==> src/rtl/spi_reg_pkg.sv <==
// -----------------------------------------------------------------------------
// spi_reg_pkg
// Shared definitions for the SPI register bridge: parser state encodings,
// command byte layout and error codes.
// -----------------------------------------------------------------------------
package spi_reg_pkg;

  // Parser states, kept as plain 3-bit constants so legacy code that compares
  // raw state values keeps working.
  typedef logic [2:0] state_t;

  localparam state_t ST_IDLE    = 3'd0;
  localparam state_t ST_CMD     = 3'd1;
  localparam state_t ST_ADDR    = 3'd2;
  localparam state_t ST_WDATA   = 3'd3;
  localparam state_t ST_RD_REQ  = 3'd4;
  localparam state_t ST_RD_WAIT = 3'd5;
  localparam state_t ST_RD_SEND = 3'd6;
  localparam state_t ST_DROP    = 3'd7;

  // Command byte layout.
  localparam int         CMD_RD_BIT   = 7;
  localparam int         CMD_AI_BIT   = 6;
  localparam logic [7:0] CMD_RSV_MASK = 8'h3F;

  // Values reported on err_code.
  typedef enum logic [2:0] {
    ERR_NONE    = 3'd0,
    ERR_BAD_CMD = 3'd1,
    ERR_SHORT   = 3'd2,
    ERR_RD_TMO  = 3'd3,
    ERR_TX_UDR  = 3'd4
  } err_code_t;

  // A command is rejected when any reserved bit is set.
  function automatic logic cmd_is_bad(input logic [7:0] cmd);
    return (cmd & CMD_RSV_MASK) != 8'h00;
  endfunction

endpackage

==> src/rtl/spi_tx_word_shifter.sv <==
// -----------------------------------------------------------------------------
// spi_tx_word_shifter
// Holds one register word for transmission and hands it out one byte at a
// time, most significant byte first.
//
// Ports:
//   clock, rst_n  system clock, asynchronous active-low reset
//   load          capture load_word and restart at its MSB byte
//   load_word     word to transmit (DATA_BYTES bytes)
//   pop           advance to the next byte
//   cur_byte      byte currently at the head of the word
//   last          cur_byte is the final byte of the word
// -----------------------------------------------------------------------------
module spi_tx_word_shifter
  import spi_reg_pkg::*;
#(
  parameter  int DATA_BYTES = 1,
  localparam int DATA_W     = 8 * DATA_BYTES
) (
  input  logic              clock,
  input  logic              rst_n,
  input  logic              load,
  input  logic [DATA_W-1:0] load_word,
  input  logic              pop,
  output logic [7:0]        cur_byte,
  output logic              last
);

  localparam logic [7:0] LAST_IDX = 8'(DATA_BYTES - 1);

  logic [DATA_W-1:0] shreg;
  logic [7:0]        idx;

  always_ff @(posedge clock or negedge rst_n) begin
    if (!rst_n) begin
      shreg <= '0;
      idx   <= '0;
    end else if (load) begin
      shreg <= load_word;
      idx   <= '0;
    end else if (pop) begin
      shreg <= shreg << 8;
      idx   <= last ? 8'd0 : idx + 8'd1;
    end
  end

  assign cur_byte = shreg[DATA_W-1 -: 8];
  assign last     = (idx == LAST_IDX);

endmodule

==> src/rtl/spi_reg_bridge.sv <==
// -----------------------------------------------------------------------------
// spi_reg_bridge
// Decodes framed commands from the SPI slave PHY rx byte stream and turns them
// into register bus writes and reads. Frame: command byte, ADDR_BYTES address
// bytes (MSB first), then either write words (DATA_BYTES each, MSB first) or
// dummy bytes while read data is returned on the tx side.
//
// Ports:
//   clock, rst_n        system clock, asynchronous active-low reset
//   rx_stream_sof/eof   frame start / end pulses (cs_n edges)
//   rx_stream_data/vld  received byte and its one-cycle valid
//   tx_send_flag        PHY asks for the next tx byte
//   tx_send_data/valid  tx byte answering a flag, valid one cycle later
//   tx_empty            PHY tx shifter idle
//   reg_wr / reg_rd     one-cycle register write / read strobes
//   reg_addr/reg_wdata  transaction address and write data
//   reg_rdata/rvalid    read data and its one-cycle valid
//   err_pulse/err_code  one-cycle error pulse and sticky last error code
// -----------------------------------------------------------------------------
module spi_reg_bridge
  import spi_reg_pkg::*;
#(
  parameter  int         ADDR_BYTES = 2,
  parameter  int         DATA_BYTES = 1,
  parameter  int         RD_TIMEOUT = 255,
  parameter  logic [7:0] IDLE_BYTE  = 8'hFF,
  localparam int         ADDR_W     = 8 * ADDR_BYTES,
  localparam int         DATA_W     = 8 * DATA_BYTES
) (
  input  logic              clock,
  input  logic              rst_n,
  input  logic              rx_stream_sof,
  input  logic [7:0]        rx_stream_data,
  input  logic              rx_stream_vld,
  input  logic              rx_stream_eof,
  input  logic              tx_send_flag,
  output logic [7:0]        tx_send_data,
  output logic              tx_send_valid,
  input  logic              tx_empty,
  output logic              reg_wr,
  output logic              reg_rd,
  output logic [ADDR_W-1:0] reg_addr,
  output logic [DATA_W-1:0] reg_wdata,
  input  logic [DATA_W-1:0] reg_rdata,
  input  logic              reg_rvalid,
  output logic              err_pulse,
  output logic [2:0]        err_code
);

  localparam logic [7:0]  ADDR_LAST = 8'(ADDR_BYTES - 1);
  localparam logic [7:0]  DATA_LAST = 8'(DATA_BYTES - 1);
  localparam logic [15:0] TMO_LOAD  = 16'(RD_TIMEOUT);

  state_t            state;
  logic [7:0]        byte_cnt;
  logic              cmd_rd;
  logic              cmd_ai;
  logic [DATA_W-1:0] wshift;
  logic [15:0]       tmo_cnt;

  logic              frame_evt;
  logic              rx_byte;
  logic              partial;
  logic              rd_done;
  logic              phy_busy;
  logic              err_short;
  logic              err_bad;
  logic              err_tmo;
  logic              err_udr;
  logic              err_any;
  err_code_t         err_sel;

  logic              tx_load;
  logic [DATA_W-1:0] tx_word;
  logic              tx_pop;
  logic [7:0]        tx_byte;
  logic              tx_last;

  // Frame boundaries pre-empt byte processing; a byte arriving with sof/eof
  // is not part of either frame.
  assign frame_evt = rx_stream_sof | rx_stream_eof;
  assign rx_byte   = rx_stream_vld & ~frame_evt;

  // Any address phase is incomplete by definition; a write phase is only
  // incomplete once part of a word has been shifted in.
  assign partial   = (state == ST_ADDR) || ((state == ST_WDATA) && (byte_cnt != 8'd0));

  // The wait ends on returned data or when the counter is about to hit zero.
  assign rd_done   = ~frame_evt && (state == ST_RD_WAIT) &&
                     (reg_rvalid || (tmo_cnt == 16'd1));

  // A flag always means the PHY is shifting; an idle PHY with no flag never
  // counts as an underrun.
  assign phy_busy  = tx_send_flag | ~tx_empty;

  // With sof and eof together, eof closes the old frame (possibly reporting
  // it short) and sof then opens from IDLE, so one check covers both orders.
  assign err_short = frame_evt & partial;
  assign err_bad   = rx_byte && (state == ST_CMD) && cmd_is_bad(rx_stream_data);
  assign err_tmo   = rd_done && !reg_rvalid;
  assign err_udr   = tx_send_flag && phy_busy &&
                     ((state == ST_RD_REQ) || (state == ST_RD_WAIT));

  always_comb begin
    // NOTE: every signal written here gets a default first, so no path can
    // leave it holding a value and infer a latch.
    err_any = 1'b0;
    err_sel = ERR_NONE;
    if (err_short) begin
      err_any = 1'b1;
      err_sel = ERR_SHORT;
    end else if (err_bad) begin
      err_any = 1'b1;
      err_sel = ERR_BAD_CMD;
    end else if (err_tmo) begin
      err_any = 1'b1;
      err_sel = ERR_RD_TMO;
    end else if (err_udr) begin
      err_any = 1'b1;
      err_sel = ERR_TX_UDR;
    end
  end

  // A timed-out read returns all-ones so the host sees a recognisable value.
  assign tx_load = rd_done;
  assign tx_word = reg_rvalid ? reg_rdata : {DATA_W{1'b1}};
  assign tx_pop  = tx_send_flag && (state == ST_RD_SEND);

  spi_tx_word_shifter #(
    .DATA_BYTES (DATA_BYTES)
  ) u_tx_shifter (
    .clock     (clock),
    .rst_n     (rst_n),
    .load      (tx_load),
    .load_word (tx_word),
    .pop       (tx_pop),
    .cur_byte  (tx_byte),
    .last      (tx_last)
  );

  // NOTE: all state here uses non-blocking assignments so every register
  // samples the pre-edge values regardless of statement order.
  always_ff @(posedge clock or negedge rst_n) begin
    if (!rst_n) begin
      state         <= ST_IDLE;
      byte_cnt      <= '0;
      cmd_rd        <= 1'b0;
      cmd_ai        <= 1'b0;
      wshift        <= '0;
      tmo_cnt       <= '0;
      reg_addr      <= '0;
      reg_wdata     <= '0;
      reg_wr        <= 1'b0;
      reg_rd        <= 1'b0;
      tx_send_data  <= IDLE_BYTE;
      tx_send_valid <= 1'b0;
      err_pulse     <= 1'b0;
      err_code      <= ERR_NONE;
    end else begin
      reg_wr        <= 1'b0;
      reg_rd        <= 1'b0;
      err_pulse     <= err_any;
      if (err_any) begin
        err_code <= err_sel;
      end

      // Every flag is answered one cycle later: real data only in RD_SEND.
      tx_send_valid <= tx_send_flag;
      if (tx_send_flag) begin
        tx_send_data <= (state == ST_RD_SEND) ? tx_byte : IDLE_BYTE;
      end

      // Advance the burst address after the strobe so reg_addr is stable
      // during the write it belongs to.
      if (reg_wr && cmd_ai) begin
        reg_addr <= reg_addr + 1'b1;
      end

      if (frame_evt) begin
        state    <= rx_stream_sof ? ST_CMD : ST_IDLE;
        byte_cnt <= '0;
      end else begin
        case (state)
          ST_CMD: begin
            if (rx_stream_vld) begin
              cmd_rd   <= rx_stream_data[CMD_RD_BIT];
              cmd_ai   <= rx_stream_data[CMD_AI_BIT];
              byte_cnt <= '0;
              state    <= cmd_is_bad(rx_stream_data) ? ST_DROP : ST_ADDR;
            end
          end

          ST_ADDR: begin
            if (rx_stream_vld) begin
              reg_addr <= ADDR_W'({reg_addr, rx_stream_data});
              if (byte_cnt == ADDR_LAST) begin
                byte_cnt <= '0;
                state    <= cmd_rd ? ST_RD_REQ : ST_WDATA;
              end else begin
                byte_cnt <= byte_cnt + 8'd1;
              end
            end
          end

          ST_WDATA: begin
            if (rx_stream_vld) begin
              wshift <= DATA_W'({wshift, rx_stream_data});
              if (byte_cnt == DATA_LAST) begin
                reg_wdata <= DATA_W'({wshift, rx_stream_data});
                reg_wr    <= 1'b1;
                byte_cnt  <= '0;
              end else begin
                byte_cnt <= byte_cnt + 8'd1;
              end
            end
          end

          ST_RD_REQ: begin
            reg_rd  <= 1'b1;
            tmo_cnt <= TMO_LOAD;
            state   <= ST_RD_WAIT;
          end

          ST_RD_WAIT: begin
            if (rd_done) begin
              state <= ST_RD_SEND;
            end else begin
              tmo_cnt <= tmo_cnt - 1'b1;
            end
          end

          ST_RD_SEND: begin
            // Once the word is drained, prefetch the next (or same) address.
            if (tx_send_flag && tx_last) begin
              if (cmd_ai) begin
                reg_addr <= reg_addr + 1'b1;
              end
              state <= ST_RD_REQ;
            end
          end

          default: begin
            // IDLE and DROP wait for the next frame boundary.
          end
        endcase
      end
    end
  end

endmodule

==> config.mk <==
export PLATFORM = ihp-sg13g2
export DESIGN_NAME = spi_reg_bridge
export DESIGN_NICKNAME = d
export VERILOG_FILES = /design/src/rtl/spi_reg_pkg.sv /design/src/rtl/spi_tx_word_shifter.sv /design/src/rtl/spi_reg_bridge.sv
export SDC_FILE = /design/constraint.sdc
export NUM_CORES = 1
export LEC_CHECK = 0
export BUFFER_PORTS_ARGS = -buffer_cell sg13g2_buf_2
export CAP_MARGIN = 20
export CORE_ASPECT_RATIO = 2
export CORE_MARGIN = 20
export CORE_UTILIZATION = 45
export DETAILED_ROUTE_END_ITERATION = 10
export GPL_TIMING_DRIVEN = 0
export HOLD_SLACK_MARGIN = 0.03
export PLACE_DENSITY = 0.76
export SYNTH_ARGS = -nofsm -noshare
export SYNTH_HDL_FRONTEND = slang
export SYNTH_SLANG_ARGS = --single-unit
==> constraint.sdc <==
create_clock -name clock -period 3.3 [get_ports clock]
set_input_delay 0.33 -clock clock [delete_from_list [all_inputs] [get_ports clock]]
set_output_delay 0.33 -clock clock [all_outputs]
set_load 0.005 [all_outputs]
==> out/qor.yml, run 1 <==
die-height_microns: 237
path_class: "input pin to flip-flop"
cts_sinks: 84
whs_path_depth: 1
reg2regPathDepth: 11
ctsResizeCount: 0
antennaDiodeCount: 0
layout-drive-gt1-share_pct: 14.2
yosys_register_bits: 84
hold_path.class: "input pin to flip-flop"
synth-main-ff-cell: "dfrbpq_1"
setup_viol: 0
root_buffer: "buf_8"
hold_buffers: 0
arrival_ps: 1930
max_freq_mhz: 571
crit_required_ps: 3480
yosysSeqAreaShare_pct: 47.0
final_design_area_no_fill_sq_mm: 0.0104
ir_worst_vdd_mv: 3.29
end_kind: "flip-flop"
rows: 51
drv_fanout: 1
drc: 0
yosys.area.top_type: "dfrbpq_1"
dpl.hpwl_mm: 14.8
start_util_pct: 46.1
status: "finished with violations"
cts_buffers: 17
placed_area_sq_mm: 0.00955
postCtsSetupBuffers: 0
avgViaCountPerCell: 6.59
cts_tree: "done"
worstPathMaxFanout: 8
antenna_found_initial: 0
io_pins: 63
cts_max_level: 4
portBuffers: 61
syn_inst: 564
grt_max_degree: 17
slew-limit-headroom_pct: 81.4
fin_skew_ps: 14.5
rsz0062_at_grt: "false"
final_core_util_pct: 54.7
first_pass_iters: 6
finalCritPeriodShare_pct: 53.1
synth_fp_nets: 588
nNetsFinal: 703
finalSetupTns_ps: 0
gp_congestion: 0.510
final_common_cell: "dfrbpq_1"
startpoint_type: "input pin"
grt_overflow_total: 0
die_w_microns: 139
maxCapViolations: 0
clock_latency_ps: 300
violations: "fanout limit"
ys_types: 32
finalCriticalPeriod_ps: 1750
clockBufferDepth: 2
synth_area_sq_mm: 0.00875
drt_iter0_markers: 260
ant_nets: 0
postSynthAreaPerCell_sq_um: 15.5
cts.reportedPaths.clkPinSlew_ps: 30
grt_pass1_wl_mm: 28.8
die-area_sq_mm: 0.0329
hold_viol: 0
routed_wl_mm: 18.6
wl_per_cell_microns: 27.0
grt_pass1_vias: 4287
syn_to_final_growth_pct: 18.5
p_per_area_mw_per_mm2: 341
final_cells: 689
vias: 4541
taps: 0
ys_warn_count: 1
dp.cells: 660
coreArea_sq_mm: 0.0190
drv_slew: 0
synth.top_cell.area_share_pct: 47.0
track_usage_pct: 7.90
synth_area_leaders: "dfrbpq_1 47%, o21ai_1 6.3%, nand2_1 4.4%, xnor2_1 3.7%, nand3_1 3.3%"
worst_pin_slew_ps: 466
p_leak_nw: 600
most-common-layout-cells: "84 x dfrbpq_1, 71 x buf_2, 67 x buf_1, 61 x o21ai_1, 53 x nand2_1"
## worst max-delay path: stages
cell and delay, ps:
buf_2 70, nor2_1 90, buf_4 120, buf_1 160, nand3_1 150, buf_1 120
buf_1 160, nor4_1 130, buf_1 130, buf_1 250, mux2_1 220
## layer usage
layer	global-route usage [%]	vias up	share of wire (%)	wire length, microns
Metal3	9.36	201	35	6510
Metal5	0	-	0.14	26
Metal4	0.505	4	7.6	1410
Metal1	-	2242	-	-
Metal2	23.8	2094	57	10700
## cells by family after synthesis
family,after synthesis,synth area share (%)
simple gates,246,25.7
compound gates,113,12.6
flops,84,47.0
buf+inv,73,6.24
xor+xnor,37,6.14
mux,11,2.28
## layout make-up
| cell class | instances | area (sq um) |
|---|---|---|
| multi-input cells | 407 | 4090 |
| clock buffers | 17 | 749 |
| repair buffers | 96 | 807 |
| flip-flops and latches | 84 | 4120 |
| clock inverters | 12 | 65.3 |
| inverters | 27 | 147 |
| fillers | 1057 | 8600 |
| plain buffers | 46 | 399 |
## power breakdown
| part | total (mW) | internal, mW | switching, mW |
|---|---|---|---|
| Clock | 1.07 | 0.736 | 0.338 |
| Sequential | 1.80 | 1.70 | 0.107 |
| Combinational | 0.662 | 0.308 | 0.355 |
## through the flow
step           power [mW]  hold WS (ps)  setup WS, ps
2_1_floorplan        2.20           258          1840
3_3_place_gp         2.43           264          1630
5_1_grt              3.68           106          1410
3_5_place_dp         2.47           268          1260
6_report             3.54           129          1550
4_1_cts              3.55           110          1570
## synthesized netlist by cell type, types with 7 or more instances
cell / count
nand3_1: 32
o21ai_1: 61
xor2_1: 15
dfrbpq_1: 84
nor2_1: 38
buf_1: 32
nand4_1: 14
a21oi_1: 28
nor4_1: 11
buf_2: 10
nand2b_1: 21
nor2b_1: 11
or2_1: 12
nor3_1: 20
mux2_1: 11
and3_1: 7
nand2_1: 53
inv_1: 27
a21o_1: 9
xnor2_1: 22
a22oi_1: 10
## registers in the layout, summed over array words and instances, names as in the netlist
name                   cells
cmd_ai                     1
byte_cnt                   8
err_code                   3
tx_send_valid              1
reg_wr                     1
u_tx_shifter.idx           8
tmo_cnt                   16
state                      3
tx_send_data               8
u_tx_shifter.cur_byte      8
reg_wdata                  8
cmd_rd                     1
reg_addr                  16
reg_rd                     1
err_pulse                  1
## final timing paths
kind	startpoint	endpoint	slack (ps)
max in group asynchronous	rst_n	tx_send_data[4]	2170
setup reg to reg	state[1]	tmo_cnt[6]	1560
min in group asynchronous	rst_n	reg_wdata[1]	580
setup / recovery	rx_stream_eof	reg_wdata[6]	1550
hold reg to reg	u_tx_shifter.cur_byte[2]	tx_send_data[2]	280
hold / removal	tx_send_flag	tx_send_valid	130
(Power assumes the default switching activity.)
==> run 2, diff against run 1 <==
Settings changed: PLACE_DENSITY 0.76 to 0.79.
Clock period 3.3 ns to 1.4 ns, I/O delays scaled along.
==> run 2 against run 1 <==
Against the previous run: critical endpoint is now tmo_cnt[6]; power grew 140%; combinational power grew to 2.8 times the previous value; the run ends with fanout limit, setup timing unresolved; cell area grew 9.6%; wire length grew 13%; cell count grew 10%; largest cell class is now multi-input gates; utilization grew 5.3 points; global-route usage grew 0.64 points; first-iteration DRC count grew 67%; worst hold slack lost 71 ps; via count grew 12%; non-clock buffer count grew 70; register-to-register slack lost 1600 ps.
==> out/qor.yml, run 2 (same netlist as run 1, synthesis figures left out) <==
multi_input_comb_area_sq_mm: 0.00428  # was 0.00409 sq mm
grt_max_degree: 17  # unchanged
worst_pin_slew_ps: 389  # was 466 ps
taps: 0  # unchanged
p_per_area_mw_per_mm2: 762  # was 341 mW/mm^2
cts_max_level: 4  # unchanged
cts.reportedPaths.clkPinSlew_ps: 30  # about the same
worstPathMaxFanout: 6  # was 8
wl_metal2_mm: 11.4  # was 10.7 mm
dp.cells: 662  # was 660
max_freq_mhz: 700
setup_viol: 1  # was 0
portBuffers: 61  # unchanged
p_leak_nw: 563  # was 600 nW
coreArea_sq_mm: 0.0190  # unchanged
avgViaCountPerCell: 6.72  # was 6.59
status: "finished with violations"  # unchanged
slowest_delay_ps: 190  # was 250 ps
fin_skew_ps: 20.1  # was 14.5 ps
die-height_microns: 237  # unchanged
rows: 51  # unchanged
crit_family: "simple AND/OR/NAND/NOR gates"  # was buffers and inverters
crit_required_ps: 1590  # was 3480 ps
grt_pass1_vias: 4584  # was 4287
syn_to_final_growth_pct: 29.9  # was 18.5%
path_class: "flip-flop to flip-flop"  # was input pin to flip-flop
hold_path.class: "input pin to flip-flop"  # unchanged
finalCriticalPeriod_ps: 1430
rsz0062_at_grt: "true"  # was false
ant_nets: 0  # unchanged
wl_metal4_mm: 2.40  # was 1.41 mm
hold_viol: 0  # unchanged
start_util_pct: 46.1  # unchanged
top_signal_layer_used: "Metal5"  # unchanged
most-common-layout-cells: "100 x buf_1, 85 x buf_2, 70 x dfrbpq_1, 61 x o21ai_1, 44 x nand2_1"  # was 84 x dfrbpq_1, 71 x buf_2, 67 x buf_1, 61 x o21ai_1, 53 x nand2_1
final_cells: 759  # was 689
grt_pass1_wl_mm: 31.4  # was 28.8 mm
gp_congestion: 0.507  # was 0.510
end_kind: "flip-flop"  # unchanged
regArea_sq_mm: 0.00414  # was 0.00412 sq mm
cts_sinks: 84  # unchanged
dpl.hpwl_mm: 14.7  # was 14.8 mm
root_buffer: "buf_8"  # unchanged
track_usage_pct: 8.54  # was 7.90%
cts_buffers: 17  # unchanged
fillers: 955  # was 1057
path_cells: "nor4_2 -> nand4_1 -> buf_2 -> nor3_2 -> buf_2 -> or3_1 -> buf_8 -> or3_2 -> mux2_1"  # was buf_2 -> nor2_1 -> buf_4 -> buf_1 -> nand3_1 -> buf_1 -> buf_1 -> nor4_1 -> buf_1 -> buf_1 -> mux2_1
finalCritPeriodShare_pct: 102
cts_tree: "done"  # unchanged
violations: "fanout limit, setup timing"  # was fanout limit
dp_slack_ps: -455  # was 1260 ps
clockBufferDepth: 2  # unchanged
dr_wl_metal3_mm: 7.15  # was 6.51 mm
maxCapViolations: 0  # unchanged
cpMaxStageDelayCell: "dfrbpq_2"  # was buf_1
io_pins: 63  # unchanged
startpoint_type: "flip-flop"  # was input pin
antenna_found_initial: 0  # unchanged
grt_overflow_total: 0  # unchanged
arrival_ps: 1620  # was 1930 ps
die-area_sq_mm: 0.0329  # unchanged
slew-limit-headroom_pct: 84.5  # was 81.4%
crit_buf_inv: 3  # was 7
die_w_microns: 139  # unchanged
power_mw: 8.66  # was 3.54 mW
drc: 0  # unchanged
layout_setup_ws_ps: -27.7  # was 1550 ps
reg.largest.list: "reg_addr (16), tmo_cnt (16)"  # unchanged
ir_worst_vdd_mv: 10.2  # was 3.29 mV
wl_per_cell_microns: 27.7  # was 27.0 microns
routed_wl_mm: 21.0  # was 18.6 mm
drt_iter0_markers: 433  # was 260
drv_fanout: 1  # unchanged
clock_latency_ps: 310  # was 300 ps
antennaDiodeCount: 0  # unchanged
crit_top_cell: "buf_2"  # was buf_1
first_pass_iters: 4  # was 6
nNetsFinal: 773  # was 703
final_common_cell: "buf_1"  # was dfrbpq_1
vias: 5101  # was 4541
drv_slew: 0  # unchanged
layout-drive-gt1-share_pct: 23.2  # was 14.2%
==> run 2: area by class of cell <==
cell class	count	area share, %
sequential	84	36.4
multi-input combinational	407	37.7
inverter	27	1.31
timing repair buffer	173	14.0
clock inverter	12	0.575
clock buffer	17	6.59
buffer	39	3.35
==> run 2: stage by stage <==
step	utilization (%)	hold WS (ps)	area [sq um]	setup TNS (ps)
after global routing	59.9	37.6	11400	-707
after floorplan	-	172	8750	0
after detailed placement	50.4	243	9570	-14000
after global placement	49.0	239	9300	-2780
after CTS	57.6	39.3	10900	-9.93
final	59.9	58.1	11400	-27.7
==> run 2: power by group <==
| group | total [mW] | internal [mW] | switching, mW |
|---|---|---|---|
| sequential | 4.28 | 4.01 | 0.267 |
| clock | 2.54 | 1.74 | 0.802 |
| combinational | 1.84 | 0.890 | 0.954 |
| total | 8.66 | 6.64 | 2.02 |
==> run 2: worst reg2reg max path, stage delays in order, from the launching register on <==
cell      delay, ps
dfrbpq_2        190
nor4_2          190
nand4_1         140
buf_2           120
nor3_2          100
buf_2           130
or3_1           120
buf_8            80
or3_2            90
mux2_1          160
==> run 2: final timing paths <==
check                                         startpoint                       end  slack, ps  cells after the start
worst max-delay path                         tmo_cnt[12]                tmo_cnt[6]        -30                      9
worst min-delay path                   rx_stream_data[7]              reg_wdata[7]         60                      2
worst max register to register               tmo_cnt[12]                tmo_cnt[6]        -30                      9
worst min register to register  u_tx_shifter.cur_byte[4]           tx_send_data[4]        280                      1
max in group asynchronous                          rst_n  u_tx_shifter.cur_byte[6]        550                      5
min in group asynchronous                          rst_n               reg_addr[6]        150                      2
==> run 2: timing repair <==
item / in CTS / in global routing
hold buffers: 9 / 0
endpoints found under the hold margin: 9 / 0
setup buffers: 28 / 44
pin swaps: 12 / 40
resized for setup: 40 / 54
cloned: 0 / 0
endpoints found under the setup margin: 75 / 55
==> run 2: per-layer routing <==
layer / global-route usage (%) / up-vias
Metal1: - / 2389
Metal5: 0 / -
Metal2: 25.9 / 2386
Metal4: 0.995 / 2
Metal3: 9.67 / 324
==> run 3, diff against run 2 <==
Settings changed: PLACE_DENSITY 0.79 to unset, PLACE_DENSITY_LB_ADDON set to 0.3, SLEW_MARGIN set to 10, TNS_END_PERCENT set to 5.
==> run 3 against run 2 <==
Against the previous run: sequential cell count did not move; via count down 5.7%; non-clock buffer count decreased by 24; die area stayed put; critical endpoint unchanged; worst setup slack lost 38 ps; count of clock-buffer cells in the layout unchanged; clock power about the same; the run still ends with fanout limit, setup timing unresolved; sequential share of layout area grew 0.47 points; first-iteration DRC count down 21%; cell count is 3.2% lower; largest cell class unchanged; clock skew is 15 ps lower.
==> out/qor.yml, run 3 (same netlist as run 1, synthesis figures left out) <==
crit_buf_inv: 2  # was 3
maxCapViolations: 0  # unchanged
antenna_found_initial: 0  # unchanged
layout-drive-gt1-share_pct: 22.3  # was 23.2%
seq_power_share_pct: 50.0  # was 49.4%
cts_max_level: 4  # unchanged
cts_buffers: 17  # unchanged
syn_to_final_growth_pct: 27.8  # was 29.9%
crit_top_cell: "buf_8"  # was buf_2
drt_iter0_markers: 343  # was 433
final_common_cell: "buf_2"  # was buf_1
switching_share_pct: 22.9  # was 23.4%
antennaDiodeCount: 0  # unchanged
slowest_delay_ps: 270  # was 190 ps
final_core_util_pct: 58.9  # was 59.9%
most-common-layout-cells: "91 x buf_2, 78 x dfrbpq_1, 67 x buf_1, 61 x o21ai_1, 47 x nand2_1"  # was 100 x buf_1, 85 x buf_2, 70 x dfrbpq_1, 61 x o21ai_1, 44 x nand2_1
dpl.hpwl_mm: 15.2  # was 14.7 mm
p_per_area_mw_per_mm2: 761  # was 762 mW/mm^2
grt_pass1_wl_mm: 31.1  # was 31.4 mm
cpMaxStageDelayCell: "or4_1"  # was dfrbpq_2
crit_required_ps: 1580  # was 1590 ps
startpoint_type: "flip-flop"  # unchanged
drv_fanout: 1  # unchanged
clock_latency_ps: 300  # was 310 ps
cts_tree: "done"  # unchanged
rows: 51  # unchanged
worstPathMaxFanout: 7  # was 6
grt_overflow_total: 0  # unchanged
first_pass_iters: 4  # unchanged
worst_pin_slew_ps: 354  # was 389 ps
hold_viol: 0  # unchanged
holdCritStartpoint: "rx_stream_data[2]"  # was rx_stream_data[7]
path_class: "flip-flop to flip-flop"  # unchanged
finalSetupTns_ps: -157  # was -27.7 ps
arrival_ps: 1640  # was 1620 ps
p_leak_nw: 564  # was 563 nW
die-height_microns: 237  # unchanged
power.internal_mw: 6.55  # was 6.64 mW
layout_setup_ws_ps: -65.3  # was -27.7 ps
status: "finished with violations"  # unchanged
fin_skew_ps: 5.28  # was 20.1 ps
slew-limit-headroom_pct: 85.9  # was 84.5%
setup_viol: 7  # was 1
max_freq_mhz: 682  # was 700 MHz
die_w_microns: 139  # unchanged
power_mw: 8.50  # was 8.66 mW
gp_congestion: 0.508  # was 0.507
ant_nets: 0  # unchanged
cts_sinks: 84  # unchanged
rsz0062_at_grt: "true"  # unchanged
clockBufferDepth: 2  # unchanged
grt_pass1_vias: 4552  # was 4584
drv_slew: 0  # unchanged
grt_max_degree: 17  # unchanged
portBuffers: 61  # unchanged
end_kind: "flip-flop"  # unchanged
avgViaCountPerCell: 6.54  # was 6.72
clkPwrFrac_pct: 29.8  # was 29.3%
cts.reportedPaths.clkPinSlew_ps: 30  # about the same
path_cells: "or4_1 -> or2_1 -> nor3_2 -> buf_8 -> or3_1 -> buf_8 -> or3_2 -> mux2_1"  # was nor4_2 -> nand4_1 -> buf_2 -> nor3_2 -> buf_2 -> or3_1 -> buf_8 -> or3_2 -> mux2_1
vias: 4809  # was 5101
power.switching_mw: 1.95  # was 2.02 mW
hold_path.class: "input pin to flip-flop"  # unchanged
violations: "fanout limit, setup timing"  # unchanged
comb_power_share_pct: 20.2  # was 21.3%
drc: 0  # unchanged
taps: 0  # unchanged
ir_worst_vdd_mv: 10.5  # was 10.2 mV
root_buffer: "buf_8"  # unchanged
die-area_sq_mm: 0.0329  # unchanged
track_usage_pct: 8.55  # was 8.54%
wl_per_cell_microns: 27.7  # about the same
start_util_pct: 46.1  # unchanged
crit_start: "tmo_cnt[4]"  # was tmo_cnt[12]
crit_family: "simple AND/OR/NAND/NOR gates"  # unchanged
nNetsFinal: 749  # was 773
reg.largest.list: "reg_addr (16), tmo_cnt (16)"  # unchanged
routed_wl_mm: 20.4  # was 21.0 mm
hold_ws_ps: 56.2  # was 58.1 ps
coreArea_sq_mm: 0.0190  # unchanged
r2r-start: "tmo_cnt[4]"  # was tmo_cnt[12]
io_pins: 63  # unchanged
finalCritPeriodShare_pct: 105  # was 102%
finalCriticalPeriod_ps: 1470  # was 1430 ps
## run 3: worst register-to-register path: cells and delay by family (launching register included)
family                 cells  stage delay, ps
and+or+nand+nor            5             790
buffers and inverters      2             210
DFF                        1             210
muxes                      1             150
## run 3: metrics by stage
stage	cell area [sq um]	setup WS [ps]	cells
6_report	11200	-65.3	735
5_1_grt	11200	-128	735
4_1_cts	10900	-39.0	719
3_5_place_dp	9560	-530	661
3_3_place_gp	9300	-172	625
2_1_floorplan	8750	16.8	564
## run 3: area by class of cell
class / instances / area [sq um]
fillers: 1003 / 7790
multi-input cells: 407 / 4250
flip-flops and latches: 84 / 4130
repair buffers: 143 / 1420
clock buffers: 17 / 749
plain buffers: 45 / 415
inverters: 27 / 149
clock inverters: 12 / 65.3
## run 3: path summary, 6_finish.rpt
path                                    to  depth (start not counted)  slack, ps
max in group asynchronous      reg_addr[2]                          5        380
max                             tmo_cnt[6]                          8        -70
max reg2reg                     tmo_cnt[6]                          8        -70
min                           reg_wdata[2]                          2         60
min reg2reg                tx_send_data[5]                          1        270
min in group asynchronous      reg_addr[9]                          2        230
## run 3: routing by layer
| layer | global-route usage, % | wire length [microns] | vias up |
|---|---|---|---|
| Metal1 | - | - | 2337 |
| Metal3 | 10.6 | 7630 | 220 |
| Metal4 | 0.822 | 1490 | 2 |
| Metal5 | 0 | 6 | - |
| Metal2 | 24.9 | 11200 | 2250 |
## run 3: timing repair
action | CTS | global route
endpoints found under the hold margin | 12 | 0
hold buffers | 11 | 0
setup buffers | 18 | 20
endpoints found under the setup margin | 75 | 60
gates resized for setup | 38 | 38
pin swaps | 16 | 25
## run 3: power groups by stage
stage,Combinational (mW),Sequential (mW),Clock [mW]
finish,1.72,4.25,2.53
CTS,1.65,4.25,2.56
global placement,1.47,4.27,0
global route,1.88,4.31,2.65
detailed placement,1.55,4.28,0
floorplan,0.967,4.22,0
